File: config.mk
export PLATFORM = ihp-sg13g2
export DESIGN_NAME = mem_scan_initiator
export DESIGN_NICKNAME = d
export VERILOG_FILES = /design/src/rtl/mem_scan_pkg.sv /design/src/rtl/mem_scan_credit.sv /design/src/rtl/mem_scan_initiator.sv
export SDC_FILE = /design/constraint.sdc
export NUM_CORES = 1
export LEC_CHECK = 0
export BUFFER_PORTS_ARGS = -buffer_cell sg13g2_buf_2
export CORE_MARGIN = 25
export CORE_UTILIZATION = 48
export CTS_BUF_LIST = sg13g2_buf_2
export DETAILED_ROUTE_END_ITERATION = 8
export PLACE_DENSITY = 0.79
export SYNTH_ARGS = -nofsm -noshare
export SYNTH_HDL_FRONTEND = slang
export SYNTH_HIERARCHICAL = 1
export SYNTH_SLANG_ARGS = --single-unit
File: constraint.sdc
create_clock -name clk -period 2.1 [get_ports clk]
set_clock_uncertainty 0.1 [all_clocks]
set_input_delay 0.315 -clock clk [delete_from_list [all_inputs] [get_ports clk]]
set_output_delay 0.315 -clock clk [all_outputs]
set_load 0.05 [all_outputs]
File: src/rtl/mem_scan_pkg.sv
//------------------------------------------------------------------------------
// Module  : mem_scan_pkg
// Brief   : Shared FSM state type and default widths for the memory scan
//           initiator.
// Rev     : 1.0
//------------------------------------------------------------------------------
`default_nettype none

package mem_scan_pkg;

    localparam int c_DEF_ADDR_W    = 64;
    localparam int c_DEF_DATA_W    = 64;
    localparam int c_DEF_CNT_W     = 16;
    localparam int c_DEF_MAX_OUTST = 4;

    typedef enum logic [1:0] {
        ST_IDLE  = 2'd0,
        ST_ISSUE = 2'd1,
        ST_DRAIN = 2'd2,
        ST_DONE  = 2'd3
    } state_t;

endpackage

`default_nettype wire

File: src/rtl/mem_scan_credit.sv
//------------------------------------------------------------------------------
// Module  : mem_scan_credit
// Brief   : Outstanding-read counter and request issue permit.
// Rev     : 1.0
//------------------------------------------------------------------------------
`default_nettype none

module mem_scan_credit
    import mem_scan_pkg::*;
#(
    parameter int MAX_OUTST = c_DEF_MAX_OUTST
) (
    input  logic clk,
    input  logic rst,
    input  logic issue_en,
    input  logic req_ready,
    input  logic rsp_valid,
    output logic req_valid,
    output logic rsp_accept,
    output logic outst_zero
);

    localparam int c_OUT_W = $clog2(MAX_OUTST + 1);

    logic [c_OUT_W-1:0] r_outst;
    logic               w_fire;

    assign req_valid  = issue_en && (r_outst < c_OUT_W'(MAX_OUTST));
    assign w_fire     = req_valid && req_ready;
    // A response with nothing in flight is not ours and must not underflow
    assign rsp_accept = rsp_valid && (r_outst != '0);
    assign outst_zero = (r_outst == '0);

    always_ff @(posedge clk) begin
        if (rst) begin
            r_outst <= '0;
        end else if (w_fire && !rsp_accept) begin
            r_outst <= r_outst + c_OUT_W'(1);
        end else if (!w_fire && rsp_accept) begin
            r_outst <= r_outst - c_OUT_W'(1);
        end
    end

endmodule

`default_nettype wire

File: src/rtl/mem_scan_initiator.sv
//------------------------------------------------------------------------------
// Module  : mem_scan_initiator
// Brief   : Issues a run of sequential reads and checks returned data against
//           the address; compare logic present only with MEM_SCAN_CHECK_EN.
// Rev     : 1.0
//------------------------------------------------------------------------------
`default_nettype none

module mem_scan_initiator
    import mem_scan_pkg::*;
#(
    parameter int ADDR_W    = c_DEF_ADDR_W,
    parameter int DATA_W    = c_DEF_DATA_W,
    parameter int CNT_W     = c_DEF_CNT_W,
    parameter int MAX_OUTST = c_DEF_MAX_OUTST
) (
    input  logic              clk,
    input  logic              rst,
    input  logic              start,
    input  logic [ADDR_W-1:0] base_addr,
    input  logic [CNT_W-1:0]  num_words,
    output logic              req_valid,
    output logic [ADDR_W-1:0] req_addr,
    input  logic              req_ready,
    input  logic              rsp_valid,
    input  logic [DATA_W-1:0] rsp_data,
    output logic              busy,
    output logic              done,
    output logic [CNT_W-1:0]  rsp_count,
    output logic [CNT_W-1:0]  err_count,
    output logic [ADDR_W-1:0] first_err_addr,
    output logic              spur_rsp
);

    state_t            r_state;
    state_t            w_state_nxt;
    logic [ADDR_W-1:0] r_base;
    logic [CNT_W-1:0]  r_num;
    logic [CNT_W-1:0]  r_issued;
    logic [CNT_W-1:0]  r_rsp_count;
    logic              r_spur;
    logic              w_start_ok;
    logic              w_req_fire;
    logic              w_last_fire;
    logic              w_rsp_accept;
    logic              w_outst_zero;

    mem_scan_credit #(
        .MAX_OUTST (MAX_OUTST)
    ) u_credit (
        .clk        (clk),
        .rst        (rst),
        .issue_en   (r_state == ST_ISSUE),
        .req_ready  (req_ready),
        .rsp_valid  (rsp_valid),
        .req_valid  (req_valid),
        .rsp_accept (w_rsp_accept),
        .outst_zero (w_outst_zero)
    );

    assign w_start_ok  = (r_state == ST_IDLE) && start;
    assign w_req_fire  = req_valid && req_ready;
    assign w_last_fire = w_req_fire && (r_issued == (r_num - CNT_W'(1)));

    always_ff @(posedge clk) begin
        if (rst) begin
            r_state <= ST_IDLE;
        end else begin
            r_state <= w_state_nxt;
        end
    end

    always_comb begin
        w_state_nxt = r_state;
        case (r_state)
            ST_IDLE:  if (start) w_state_nxt = (num_words == '0) ? ST_DONE : ST_ISSUE;
            ST_ISSUE: if (w_last_fire) w_state_nxt = ST_DRAIN;
            ST_DRAIN: if (w_outst_zero && (r_rsp_count == r_num)) w_state_nxt = ST_DONE;
            ST_DONE:  w_state_nxt = ST_IDLE;
            default:  w_state_nxt = ST_IDLE;
        endcase
    end

    always_ff @(posedge clk) begin
        if (rst) begin
            r_base      <= '0;
            r_num       <= '0;
            r_issued    <= '0;
            r_rsp_count <= '0;
            r_spur      <= 1'b0;
        end else begin
            if (w_start_ok) begin
                r_base      <= base_addr;
                r_num       <= num_words;
                r_issued    <= '0;
                r_rsp_count <= '0;
                r_spur      <= 1'b0;
            end else begin
                if (w_req_fire) r_issued <= r_issued + CNT_W'(1);
                if (w_rsp_accept && (r_rsp_count != '1)) r_rsp_count <= r_rsp_count + CNT_W'(1);
            end
            if (rsp_valid && !w_rsp_accept) r_spur <= 1'b1;
        end
    end

    assign req_addr  = r_base + ADDR_W'(r_issued);
    assign busy      = (r_state != ST_IDLE);
    assign done      = (r_state == ST_DONE);
    assign rsp_count = r_rsp_count;
    assign spur_rsp  = r_spur;

`ifdef MEM_SCAN_CHECK_EN
    logic [ADDR_W-1:0] w_exp_addr;
    logic              w_mismatch;
    logic [CNT_W-1:0]  r_err_count;
    logic [ADDR_W-1:0] r_first_err;

    // Responses return in order, so the k-th accepted one belongs to base+k
    assign w_exp_addr = r_base + ADDR_W'(r_rsp_count);
    assign w_mismatch = w_rsp_accept && (rsp_data != DATA_W'(w_exp_addr));

    always_ff @(posedge clk) begin
        if (rst) begin
            r_err_count <= '0;
            r_first_err <= '0;
        end else if (w_start_ok) begin
            r_err_count <= '0;
            r_first_err <= '0;
        end else if (w_mismatch) begin
            if (r_err_count == '0) r_first_err <= w_exp_addr;
            if (r_err_count != '1) r_err_count <= r_err_count + CNT_W'(1);
        end
    end

    assign err_count      = r_err_count;
    assign first_err_addr = r_first_err;
`else
    logic w_unused_rsp_data;
    assign w_unused_rsp_data = ^rsp_data;
    assign err_count         = '0;
    assign first_err_addr    = '0;
`endif

endmodule

`default_nettype wire

* Yosys cells after proc, flatten, opt, wreduce, memory -nomap -nowiden
Cells that the tools add are included.
W data, S select, Z words.
** Operators by class
- Multiplexer cells :: 9
- Order comparisons :: 1
- Multipliers :: 0
- Reduce and logical (&&, ||, !) cells :: 21
- Add/sub/neg operators :: 6
- Equality and inequality tests :: 9
- Divide/modulo/power cells :: 0
- Bitwise gates (word level) :: 0
- Shift-type cells :: 0
** Operators by type and width (count)
- $add A64 B16 Y64 :: 1
- $add A16 B1 Y16 const B :: 2
- $eq A16 B16 Y1 :: 2
- $logic_not A16 Y1 :: 1
- $ne A16 B16 Y1 const B :: 1
- $sub A16 B1 Y16 const B :: 1
- $logic_and A1 B1 Y1 :: 10
- $mux W2 :: 4
- $pmux W2 S4 :: 1
- $mux W3 :: 2
- $ne A2 B2 Y1 const B :: 3
- $reduce_bool A2 Y1 :: 3
- $eq A2 B2 Y1 const B :: 2
- $add A3 B1 Y3 const B :: 1
- $logic_not A3 Y1 :: 1
- $lt A3 B3 Y1 const B :: 1
- $reduce_and A3 Y1 :: 1
- $reduce_bool A3 Y1 :: 1
- $sub A3 B1 Y3 const B :: 1
- $eq A2 B1 Y1 const B :: 1
- $logic_not A1 Y1 :: 2
- $logic_not A2 Y1 :: 1
- $mux W1 :: 2
- $reduce_or A2 Y1 :: 1
** Word-level totals
- Memories :: 0
- Bits in writable memories :: 0
- Memory bits (read-only) :: 0
- Input port bits :: 149
- Logic and storage cells :: 53
- Flip-flop bits (word level) :: 118
- Bits in latches :: 0
- Output and inout bits :: 164

* Logic depth before layout (Yosys ltp)
Gate-level depths: netlist of the first run.
- Depth in word-level cells :: 7
- Mapped depth :: 12
- Gate-level depth less buffers :: 11

* Cells and area by module
The synthesis of the first run kept the hierarchy.
** Modules (own cells, without submodules)
- mem_scan_initiator :: times used 1, area an instance 13925.3 sq um, cells each 990, seq. area each 5633.7 sq um
- mem_scan_credit :: times used 1, area an instance 495.3 sq um, cells each 34, seq. area each 147.0 sq um

* Worst setup path before layout of the first run
No wires, ideal clock.
- Path type :: register to register
- Start :: register r_state[0]
- End :: register r_issued[14]
- Clock period less this slack :: 2365 ps
- Setup time :: 120 ps
- Slack :: -265 ps
- Stages on the path, launching flop included :: 13
- Buffers on the path :: 1
- Data arrival time :: 2145 ps
- Path through :: dfrbpq_1 inv_1 nor2_1 nor2b_1 and4_1 buf_2 nand4_1 nor2_1 and4_1 nand3_1 nor2_1 a21oi_1 nand2b_1
** Between the ends
- Longest elaborated chain between the ends :: 3
- Elaborated cells between the ends (all ways) :: 6
- Those cells by class :: 1 x eq/ne; 5 x reduce/logical
** RTL lines
- start: declaration :: RTL line mem_scan_initiator.sv:35 : state_t r_state;
- start signal: assignment :: RTL line mem_scan_initiator.sv:69 : r_state <= w_state_nxt;
- $eq A2 B1 Y1 :: RTL line mem_scan_initiator.sv:53 : .issue_en (r_state == ST_ISSUE),
- $logic_and A1 B1 Y1 :: RTL line mem_scan_credit.sv:28 : assign req_valid = issue_en && (r_outst < c_OUT_W'(MAX_OUTST));
- named net req_valid :: RTL line mem_scan_initiator.sv:22 : output logic req_valid,
- $logic_and A1 B1 Y1 :: RTL line mem_scan_initiator.sv:62 : assign w_req_fire = req_valid && req_ready;
- end signal: assignment :: RTL line mem_scan_initiator.sv:99 : if (w_req_fire) r_issued <= r_issued + CNT_W'(1);
- end: declaration :: RTL line mem_scan_initiator.sv:39 : logic [CNT_W-1:0] r_issued;
The timed path passes the listed nets, and every way through them passes these cells.
A chain may end at the register's enable or synchronous reset.

* Final worst setup path of the first run
- Start :: register r_issued[7]
- End :: output req_addr[29]
** Between the ends
- Longest elaborated chain between the ends :: 1
** RTL lines
- $add A64 B16 Y64 :: RTL line mem_scan_initiator.sv:106 : assign req_addr = r_base + ADDR_W'(r_issued);
- end: declaration :: RTL line mem_scan_initiator.sv:23 : output logic [ADDR_W-1:0] req_addr,
No other way between the ends.

==> impl_metrics.toml, run 1 <==
[status]
status = "complete, but fails checks"
violations = "fanout limit, setup timing"

[pwr]
p_int_w = 0.00401
power_frac_comb_pct = 18.7
cellLeakagePower_nw = 729
seqPwrFrac_pct = 60.6
power.density_mw_per_mm2 = 260
p_sw_w = 0.00129
p_clk_share_pct = 20.7
power_switching_share_pct = 24.4
design_power_total_w = 0.00530
vdd_drop_max_mv = 4.54

[hold_path]
holdCritPathClass = "in -> reg"
holdPathEnd = "rsp_count[14]$_SDFFE_PP0P_"
min_path_cells = 4
hold_path.startpoint = "rst"

[route]
drtPass1Iterations = 5
drt-metal2-wl_um = 21900
wirelength_um = 40500
route.detailed.drc = 0
drtIter0Drc = 569
antenna_left = 0
dr_wl_metal4_um = 3200
wl_per_cell_um = 26.4
dr_wl_metal3_um = 15100
vias = 8288
routed_via_density = 5.41

[setup_path]
required_ps = 1680
crit_family = "buffers and inverters"
arrival_ps = 2300
end_kind = "output pin"
slowest_stage = "dfrbpq_2"
cp_max_fo = 6
timing.rr.start = "r_state[0]$_SDFFE_PP0P_"
path_cells = "buf_2 -> xor2_1 -> buf_1 -> and4_1 -> a221oi_1 -> nand2b_2 -> a21oi_2 -> buf_8 -> buf_1 -> buf_2 -> nand4_1 -> xnor2_1 -> buf_8"
reg2reg_depth = 12
crit_type = "reg -> out"
max_stage_delay_ps = 220
crit_buf_inv = 6
worst_r2r_endpoint = "r_issued[11]$_SDFFE_PP0P_"
crit_path_start_kind = "flop"
reg2reg_slack_ps = 140

[finish]
finalNetCount = 1673
drive_gt1_share_pct = 19.8
syn_to_final_growth_pct = 41.1
diodes = 0

[synthesis]
synth.area.top_cells = "dfrbpq_1 (40%), nand2_1 (10%), xnor2_1 (9.7%)"
synth_top_area_share_pct = 40.1
synth_compound_area_share_pct = 9.02
yosysMostFrequentCell = "nand2_1"
yosysWarnings = 4
synth_xor_area_share_pct = 13.8
yosysUniqueCellTypes = 36
syn_inst = 1024
yosys.area.top_type = "dfrbpq_1"
synthSimpleGateAreaFrac_pct = 26.4
synth_ff_type = "dfrbpq_1"
ys_seq_area_share_pct = 40.1
synth_comb_area_leader = "simple AND/OR/NAND/NOR gates"
ys_seq_elements = 118
avgSynthCellArea_um2 = 14.1
synthMuxAreaShare_pct = 0.629
synth_common_cells = "nand2_1 (198), buf_1 (135), dfrbpq_1 (118), a21oi_1 (97), xnor2_1 (96)"
synthesis.area_mm2 = 0.0144

[sta]
worst_slack_ps = -612
hold_viol = 0
final-setup-viol-count = 57
period_needed_ps = 2710
rsz0062_at_grt = "true"
worstMarginPinSlew_ps = 324
maxSlewViolCount = 0
maxSlewHeadroom_pct = 87.1
clock.fmax_mhz = 369
post-route-period-util_pct = 129
drv_fanout = 1
tns_ps = -23340

[grt]
grt_max_degree = 17
grt_pass1_vias = 8200
grtUsageTotal_pct = 10.4
grt_overflow = 0
antenna_found_initial = 0
grt_pass1_wl_um = 60000

[clocking]
path_clk_slew_ps = 60
clockBufferDepth = 3
clock_latency_ps = 430
clockRootBuffer = "buf_2"
clock_sinks = 118
cts_buffers = 49
h-tree-depth = 5
cts_tree = "built"

[run]
drv_cap = 0

[placed_design]
finalWeightedCongestion = 0.579
dpl.hpwl_um = 28500
numPortBuffers = 168
dp_slack_ps = -52.2

[die]
fp.dieW_um = 223
rows = 45
die_h_um = 223
ios = 313
core_mm2 = 0.0294
die_area_mm2 = 0.0499
start_util_pct = 49.1
n_tap_cell = 0
## cells by family (layout without fill, tap and decap cells)
group,Yosys count,after routing
muxes,5,5
xor gates and xnor gates,137,137
other,3,198
AOI/OAI and AO/OA,135,135
buffers and inverters,180,493
DFF,118,118
and+or+nand+nor,446,446
## cell usage in the layout (no fill, tap or decap), types with 3 or more instances in the layout
| master | count |
|---|---|
| a21oi_1 | 92 |
| a21oi_2 | 8 |
| a221oi_1 | 7 |
| a22oi_1 | 6 |
| and2_1 | 25 |
| and3_1 | 6 |
| and4_1 | 8 |
| buf_1 | 130 |
| buf_2 | 176 |
| buf_8 | 68 |
| dfrbpq_1 | 101 |
| dfrbpq_2 | 17 |
| dlygate4sd3_1 | 81 |
| inv_1 | 34 |
| mux2_1 | 5 |
| nand2_1 | 191 |
| nand2_2 | 7 |
| nand2b_1 | 7 |
| nand3_1 | 44 |
| nand4_1 | 23 |
| nor2_1 | 57 |
| nor2_2 | 8 |
| nor2b_1 | 6 |
| nor3_1 | 15 |
| nor3_2 | 6 |
| nor4_1 | 14 |
| nor4_2 | 3 |
| o21ai_1 | 19 |
| or2_1 | 8 |
| or3_1 | 6 |
| or4_1 | 4 |
| tiehi | 118 |
| tielo | 80 |
| xnor2_1 | 96 |
| xor2_1 | 41 |
## cell type report
type	count	area, µm²
inverters	24	131
clock buffers	49	445
tie cells	198	1440
flip-flops and latches	118	5810
fillers	1330	9050
repair buffers	410	5140
clock inverters	10	54.4
multi-input cells	723	7320
## power groups by stage
| stage | Sequential, W | Combinational (W) | Clock, W |
|---|---|---|---|
| floorplan | 0.00323 | 0.000588 | 0 |
| global placement | 0.00324 | 0.000741 | 0 |
| detailed placement | 0.00325 | 0.000753 | 0 |
| CTS | 0.00320 | 0.000946 | 0.00108 |
| global route | 0.00321 | 0.00106 | 0.00121 |
| finish | 0.00321 | 0.000993 | 0.00110 |
## worst register-to-register path: cells and delay by family (launching register included)
family                    cells  stage delay, ps
buffers and inverters         3             280
xor gates and xnor gates      1              90
and+or+nand+nor               8            1160
DFF                           1             200
## routing by layer
layer   up-vias  part of all wire, %  GRT usage (%)
Metal1     4191                    -              -
Metal2     3735                   54           27.8
Metal3      343                   37           14.0
Metal4       19                  7.9           1.21
Metal5        -                 0.60          0.213
## stage by stage
step	cell area, µm²	utilization [%]	hold WS, ps	cells
floorplan	15900	-	178	1219
global placement	17000	57.7	190	1343
detailed placement	17000	57.7	196	1343
CTS	20100	68.4	7.85	1524
global route	20300	69.2	37.2	1532
finish	20300	69.2	78.2	1532
## flip-flops by register name, summed over array words and instances, names as in the netlist
name and cells:
rsp_count 16, spur_rsp 1, r_state 2, r_issued 16
r_base 64, r_num 16, u_credit/r_outst 3
## how the worst max path moves through the flow
stage / start / endpoint / slack [ps] / cells after the start
after global placement: r_base[0]$_SDFFE_PP0P_ / req_addr[46] / 10 / 11
after detailed placement: r_base[20]$_SDFFE_PP0P_ / req_addr[59] / -50 / 11
after floorplan: r_base[18]$_SDFFE_PP0P_ / req_addr[63] / -40 / 11
after CTS: r_base[7]$_SDFFE_PP0P_ / req_addr[37] / -470 / 11
after global routing: r_base[7]$_SDFFE_PP0P_ / req_addr[29] / -790 / 13
final: r_issued[7]$_SDFFE_PP0P_ / req_addr[29] / -610 / 13
## timing repair
action / 4_1_cts / 5_1_grt
pin swaps: 42 / 44
resized for setup: 150 / 41
endpoints found under the hold margin: 80 / 1
setup buffers: 52 / 31
endpoints found under the setup margin: 57 / 61
hold buffers: 80 / 1
(Power assumes the default switching activity.)
==> inputs of run 2 (changes only) <==
--- a/config.mk
+++ b/config.mk
@@ -11,6 +11,7 @@
 export CTS_BUF_LIST = sg13g2_buf_2
 export DETAILED_ROUTE_END_ITERATION = 8
 export PLACE_DENSITY = 0.79
+export RECOVER_POWER = 50
 export SYNTH_ARGS = -nofsm -noshare
 export SYNTH_HDL_FRONTEND = slang
 export SYNTH_HIERARCHICAL = 1
==> run 2 against run 1 <==
Against the previous run:
- the run still ends with fanout limit, setup timing unresolved
- non-clock buffer count unchanged
- setup slack worse by 6.4 ps
- clock power hardly changed
- global-route usage unchanged
- power hardly changed
==> impl_metrics.toml, run 2 (synthesis gave the netlist of run 1 again) <==
[setup_path]
cp-startpoint = "r_base[7]$_SDFFE_PP0P_"
reg2reg_depth = 12
reg2reg_slack_ps = 70
required_ps = 1680
end_kind = "output pin"
timing.rr.start = "r_state[0]$_SDFFE_PP0P_"
cp_max_fo = 6
crit_path_start_kind = "flop"
worst_r2r_endpoint = "r_issued[11]$_SDFFE_PP0P_"
arrival_ps = 2300
crit_type = "reg -> out"

[sta]
period_needed_ps = 2720
hold_viol = 0
maxSlewHeadroom_pct = 87.0
drv_fanout = 1
rsz0062_at_grt = "true"
post-route-period-util_pct = 129
worst_slack_ps = -619
final-setup-viol-count = 57
maxSlewViolCount = 0
worstMarginPinSlew_ps = 325
clock.fmax_mhz = 368

[die]
fp.dieW_um = 223
rows = 45
core_mm2 = 0.0294
n_tap_cell = 0
start_util_pct = 49.1
ios = 313
die_area_mm2 = 0.0499
die_h_um = 223

[placed_design]
finalWeightedCongestion = 0.579
numPortBuffers = 168
dp.cells = 1343
dpl.hpwl_um = 28500
dpl_cell_area_mm2 = 0.0170

[status]
status = "complete, but fails checks"
violations = "fanout limit, setup timing"

[clocking]
cts_buffers = 49
h-tree-depth = 5
clockRootBuffer = "buf_2"
clockBufferDepth = 3
clock_sinks = 118
clock_latency_ps = 430
path_clk_slew_ps = 60
cts_tree = "built"

[grt]
grtUsageTotal_pct = 10.4
grt_pass1_wl_um = 60000
grt_overflow = 0
antenna_found_initial = 0
grt_max_degree = 17
grt_pass1_vias = 8200

[hold_path]
hold_path.startpoint = "rst"
holdCritPathClass = "in -> reg"
holdPathEnd = "rsp_count[14]$_SDFFE_PP0P_"
min_path_cells = 4

[route]
drtPass1Iterations = 5
vias = 8337
wirelength_um = 40500
antenna_left = 0
route.detailed.drc = 0
wl_per_cell_um = 26.5
drtIter0Drc = 600
routed_via_density = 5.44

[finish]
drive_gt1_share_pct = 18.5
syn_to_final_growth_pct = 40.8
stdcell_area_mm2 = 0.0203
largest_register = "r_base"
final_common_cell = "nand2_1"
finalNetCount = 1673
diodes = 0
fillCellCount = 1335
regArea_mm2 = 0.00581
layout_common_cells = "nand2_1 (191), buf_2 (157), buf_1 (149), tiehi (118), dfrbpq_1 (101)"
multiInputGateArea_mm2 = 0.00732
final_cells = 1532
largest_reg_flops = 64
post-route-util_pct = 69.1

[pwr]
vdd_drop_max_mv = 4.53
design_power_total_w = 0.00529
cellLeakagePower_nw = 729
power.density_mw_per_mm2 = 261

[run]
drv_cap = 0
-- run 2: timing repair --
| item | in CTS | in global routing |
|---|---|---|
| endpoints found under the setup margin | 57 | 61 |
| pin swaps | 42 | 44 |
| endpoints found under the hold margin | 80 | 1 |
| setup buffers | 52 | 31 |
| hold buffers | 80 | 1 |
| resized for setup | 150 | 41 |
-- run 2: how the worst max path moves through the flow --
stage | slack [ps] | cells past startpoint | end
finish | -620 | 13 | req_addr[29]
global route | -790 | 13 | req_addr[29]
CTS | -470 | 11 | req_addr[37]
detailed placement | -50 | 11 | req_addr[59]
global placement | 10 | 11 | req_addr[46]
floorplan | -40 | 11 | req_addr[63]
-- run 2: worst max-delay path, stage by stage (launching register included) --
cell and delay [ps]:
dfrbpq_2 220, buf_2 90, xor2_1 140, buf_1 100
and4_1 160, a221oi_1 110, nand2b_2 180, a21oi_2 130
buf_8 120, buf_1 80, buf_2 80, nand4_1 170
xnor2_1 170, buf_8 130
-- run 2: layout make-up --
type                       instances  share of cell area [%]
sequential                       118                    28.6
clock inverter                    10                   0.268
clock buffer                      49                    2.19
inverter                          24                   0.643
timing repair buffer             410                    25.2
multi-input combinational        723                    36.0
tie                              198                    7.08
-- run 2: through the flow --
stage | setup slack, ps | hold slack (ps) | setup TNS (ps)
after floorplan | -35.6 | 178 | -189
after global placement | 14.1 | 190 | 0
after detailed placement | -52.2 | 196 | -261
after CTS | -470 | 7.85 | -22640
after global routing | -793 | 37.2 | -34070
final | -619 | 77.2 | -23400
-- run 2: metal layers --
metal | global-route usage [%] | share of wire [%] | wire length [µm]
Metal2 | 27.8 | 54 | 21900
Metal3 | 14.0 | 38 | 15200
Metal4 | 1.21 | 7.8 | 3160
Metal5 | 0.213 | 0.55 | 221
-- run 2: power breakdown --
| part | switching [W] | internal, W | total (W) |
|---|---|---|---|
| registers | 0.0000657 | 0.00314 | 0.00321 |
| logic | 0.000602 | 0.000389 | 0.000992 |
| clock network | 0.000620 | 0.000471 | 0.00109 |
| total | 0.00129 | 0.00400 | 0.00529 |
==> inputs of run 3 (changes only) <==
--- a/config.mk
+++ b/config.mk
@@ -6,12 +6,12 @@
 export NUM_CORES = 1
 export LEC_CHECK = 0
 export BUFFER_PORTS_ARGS = -buffer_cell sg13g2_buf_2
-export CORE_MARGIN = 25
 export CORE_UTILIZATION = 48
 export CTS_BUF_LIST = sg13g2_buf_2
 export DETAILED_ROUTE_END_ITERATION = 8
 export PLACE_DENSITY = 0.79
 export RECOVER_POWER = 50
+export SKIP_LAST_GASP = 1
 export SYNTH_ARGS = -nofsm -noshare
 export SYNTH_HDL_FRONTEND = slang
 export SYNTH_HIERARCHICAL = 1
==> run 3 against run 2 <==
Against the previous run:
- maximum frequency is 5.0% higher
- cell area hardly changed
- the run still ends with fanout limit, setup timing unresolved
- non-clock buffer count stayed put
- power is 0.18% lower
- critical path type unchanged
==> impl_metrics.toml, run 3 (synthesis gave the netlist of run 1 again) <==
[finish]
syn_to_final_growth_pct = 40.8
layout_common_cells = "nand2_1 (188), buf_1 (155), buf_2 (148), tiehi (118), dfrbpq_1 (107)"
post-route-util_pct = 69.1
diodes = 0
drive_gt1_share_pct = 17.6
regArea_mm2 = 0.00580
finalNetCount = 1673
multiInputGateArea_mm2 = 0.00732
largest_reg_flops = 64
largest_register = "r_base"
fillCellCount = 1400
final_common_cell = "nand2_1"

[route]
vias = 8312
drt-metal2-wl_um = 20900
antenna_left = 0
wl_per_cell_um = 25.1
dr_wl_metal3_um = 14900
route.detailed.drc = 0
drtPass1Iterations = 4
topRoutingLayerUsed = "Metal4"
routed_via_density = 5.43
dr_wl_metal4_um = 2630
drtIter0Drc = 613
wirelength_um = 38400

[clocking]
cts_buffers = 49
path_clk_slew_ps = 60
clock_sinks = 118
cts_tree = "built"
clockBufferDepth = 3
h-tree-depth = 5
clock_latency_ps = 430
clockRootBuffer = "buf_2"

[sta]
final-setup-viol-count = 59
period_needed_ps = 2590
rsz0062_at_grt = "true"
worstMarginPinSlew_ps = 347
maxSlewHeadroom_pct = 86.2
clock.fmax_mhz = 386
tns_ps = -21660
post-route-period-util_pct = 123
hold_viol = 0
drv_fanout = 1
worst_slack_ps = -489
maxSlewViolCount = 0

[hold_path]
holdCritPathClass = "in -> reg"
hold_path.startpoint = "req_ready"
min_path_cells = 4

[grt]
grt_pass1_vias = 8111
grt_max_degree = 17
grt_pass1_wl_um = 55400
grtUsageTotal_pct = 11.2
antenna_found_initial = 0
grt_overflow = 0

[setup_path]
crit_path_start_kind = "flop"
required_ps = 1680
cp-startpoint = "r_base[7]$_SDFFE_PP0P_"
reg2reg_depth = 12
timing.rr.start = "r_state[0]$_SDFFE_PP0P_"
slowest_stage = "dfrbpq_2"
crit_family = "compound AO/OA/AOI/OAI gates"
cp.depth = 11
end_kind = "output pin"
path_cells = "or2_1 -> a221oi_1 -> nand3_1 -> a221oi_1 -> nand2b_2 -> a21oi_2 -> buf_8 -> buf_8 -> nand3_1 -> xnor2_1 -> buf_8"
cp_common_cell = "buf_8"
cp_max_fo = 8
crit_buf_inv = 3
max_stage_delay_ps = 210
arrival_ps = 2170
crit_type = "reg -> out"

[pwr]
p_int_w = 0.00400
power_switching_share_pct = 24.3
p_clk_share_pct = 20.9
power_frac_comb_pct = 18.5
p_sw_w = 0.00129
seqPwrFrac_pct = 60.6
vdd_drop_max_mv = 7.27
power.density_mw_per_mm2 = 260
cellLeakagePower_nw = 718

[status]
violations = "fanout limit, setup timing"
status = "complete, but fails checks"

[die]
die_h_um = 208
die_area_mm2 = 0.0434
fp.dieW_um = 208
ios = 313
core_mm2 = 0.0294
rows = 45
n_tap_cell = 0
start_util_pct = 49.1

[placed_design]
dpl.hpwl_um = 26200
finalWeightedCongestion = 0.579
dp_slack_ps = -63.3
numPortBuffers = 168

[run]
drv_cap = 0
-- run 3: layer usage --
| metal | vias to the layer above | global-route usage [%] |
|---|---|---|
| Metal3 | 346 | 16.0 |
| Metal1 | 4189 | - |
| Metal5 | - | 0 |
| Metal2 | 3777 | 29.1 |
| Metal4 | 0 | 1.06 |
-- run 3: path summary, 6_finish.rpt --
path	end	slack, ps
worst max-delay path	req_addr[27]	-490
worst min-delay path	u_credit/r_outst[0]$_SDFFE_PP0P_	110
worst max register to register	r_issued[15]$_SDFFE_PP0P_	120
worst min register to register	r_base[62]$_SDFFE_PP0P_	220
-- run 3: worst reg2reg max path, stage delays in order, from the launching register on --
cell	delay [ps]
dfrbpq_1	200
inv_1	70
nor2_1	100
nor2b_2	150
and4_1	250
nand4_1	220
nor2_2	100
and4_1	210
nand3_1	100
buf_4	100
nor3_1	110
xnor2_1	110
nor2_1	40
-- run 3: power by group through the flow --
stage	combinational (W)	sequential (W)	clock [W]
6_report	0.000978	0.00320	0.00110
5_1_grt	0.00104	0.00321	0.00122
4_1_cts	0.000926	0.00320	0.00109
3_5_place_dp	0.000753	0.00324	0
3_3_place_gp	0.000741	0.00324	0
2_1_floorplan	0.000588	0.00323	0
-- run 3: per-stage QoR --
step / instance area, µm² / std cells / hold WS, ps / power [W]
global route: 20300 / 1532 / 33.7 / 0.00547
floorplan: 15900 / 1219 / 178 / 0.00382
finish: 20300 / 1532 / 109 / 0.00528
detailed placement: 17100 / 1361 / 198 / 0.00400
global placement: 17100 / 1361 / 189 / 0.00398
CTS: 19900 / 1511 / 6.76 / 0.00522
-- run 3: repair_timing --
item                                   in CTS  in global routing
hold buffers                               80                  2
setup endpoints to repair                  58                 62
pin swaps                                  27                 42
endpoints found under the hold margin      79                  2
setup buffers                              12                 25
gates resized for setup                   139                 37
-- run 3: final cells by class --
type | instances | area share [%]
multi-input combinational | 723 | 36.1
sequential | 118 | 28.6
timing repair buffer | 410 | 25.2
tie | 198 | 7.08
clock buffer | 49 | 2.19
inverter | 24 | 0.644
clock inverter | 10 | 0.268
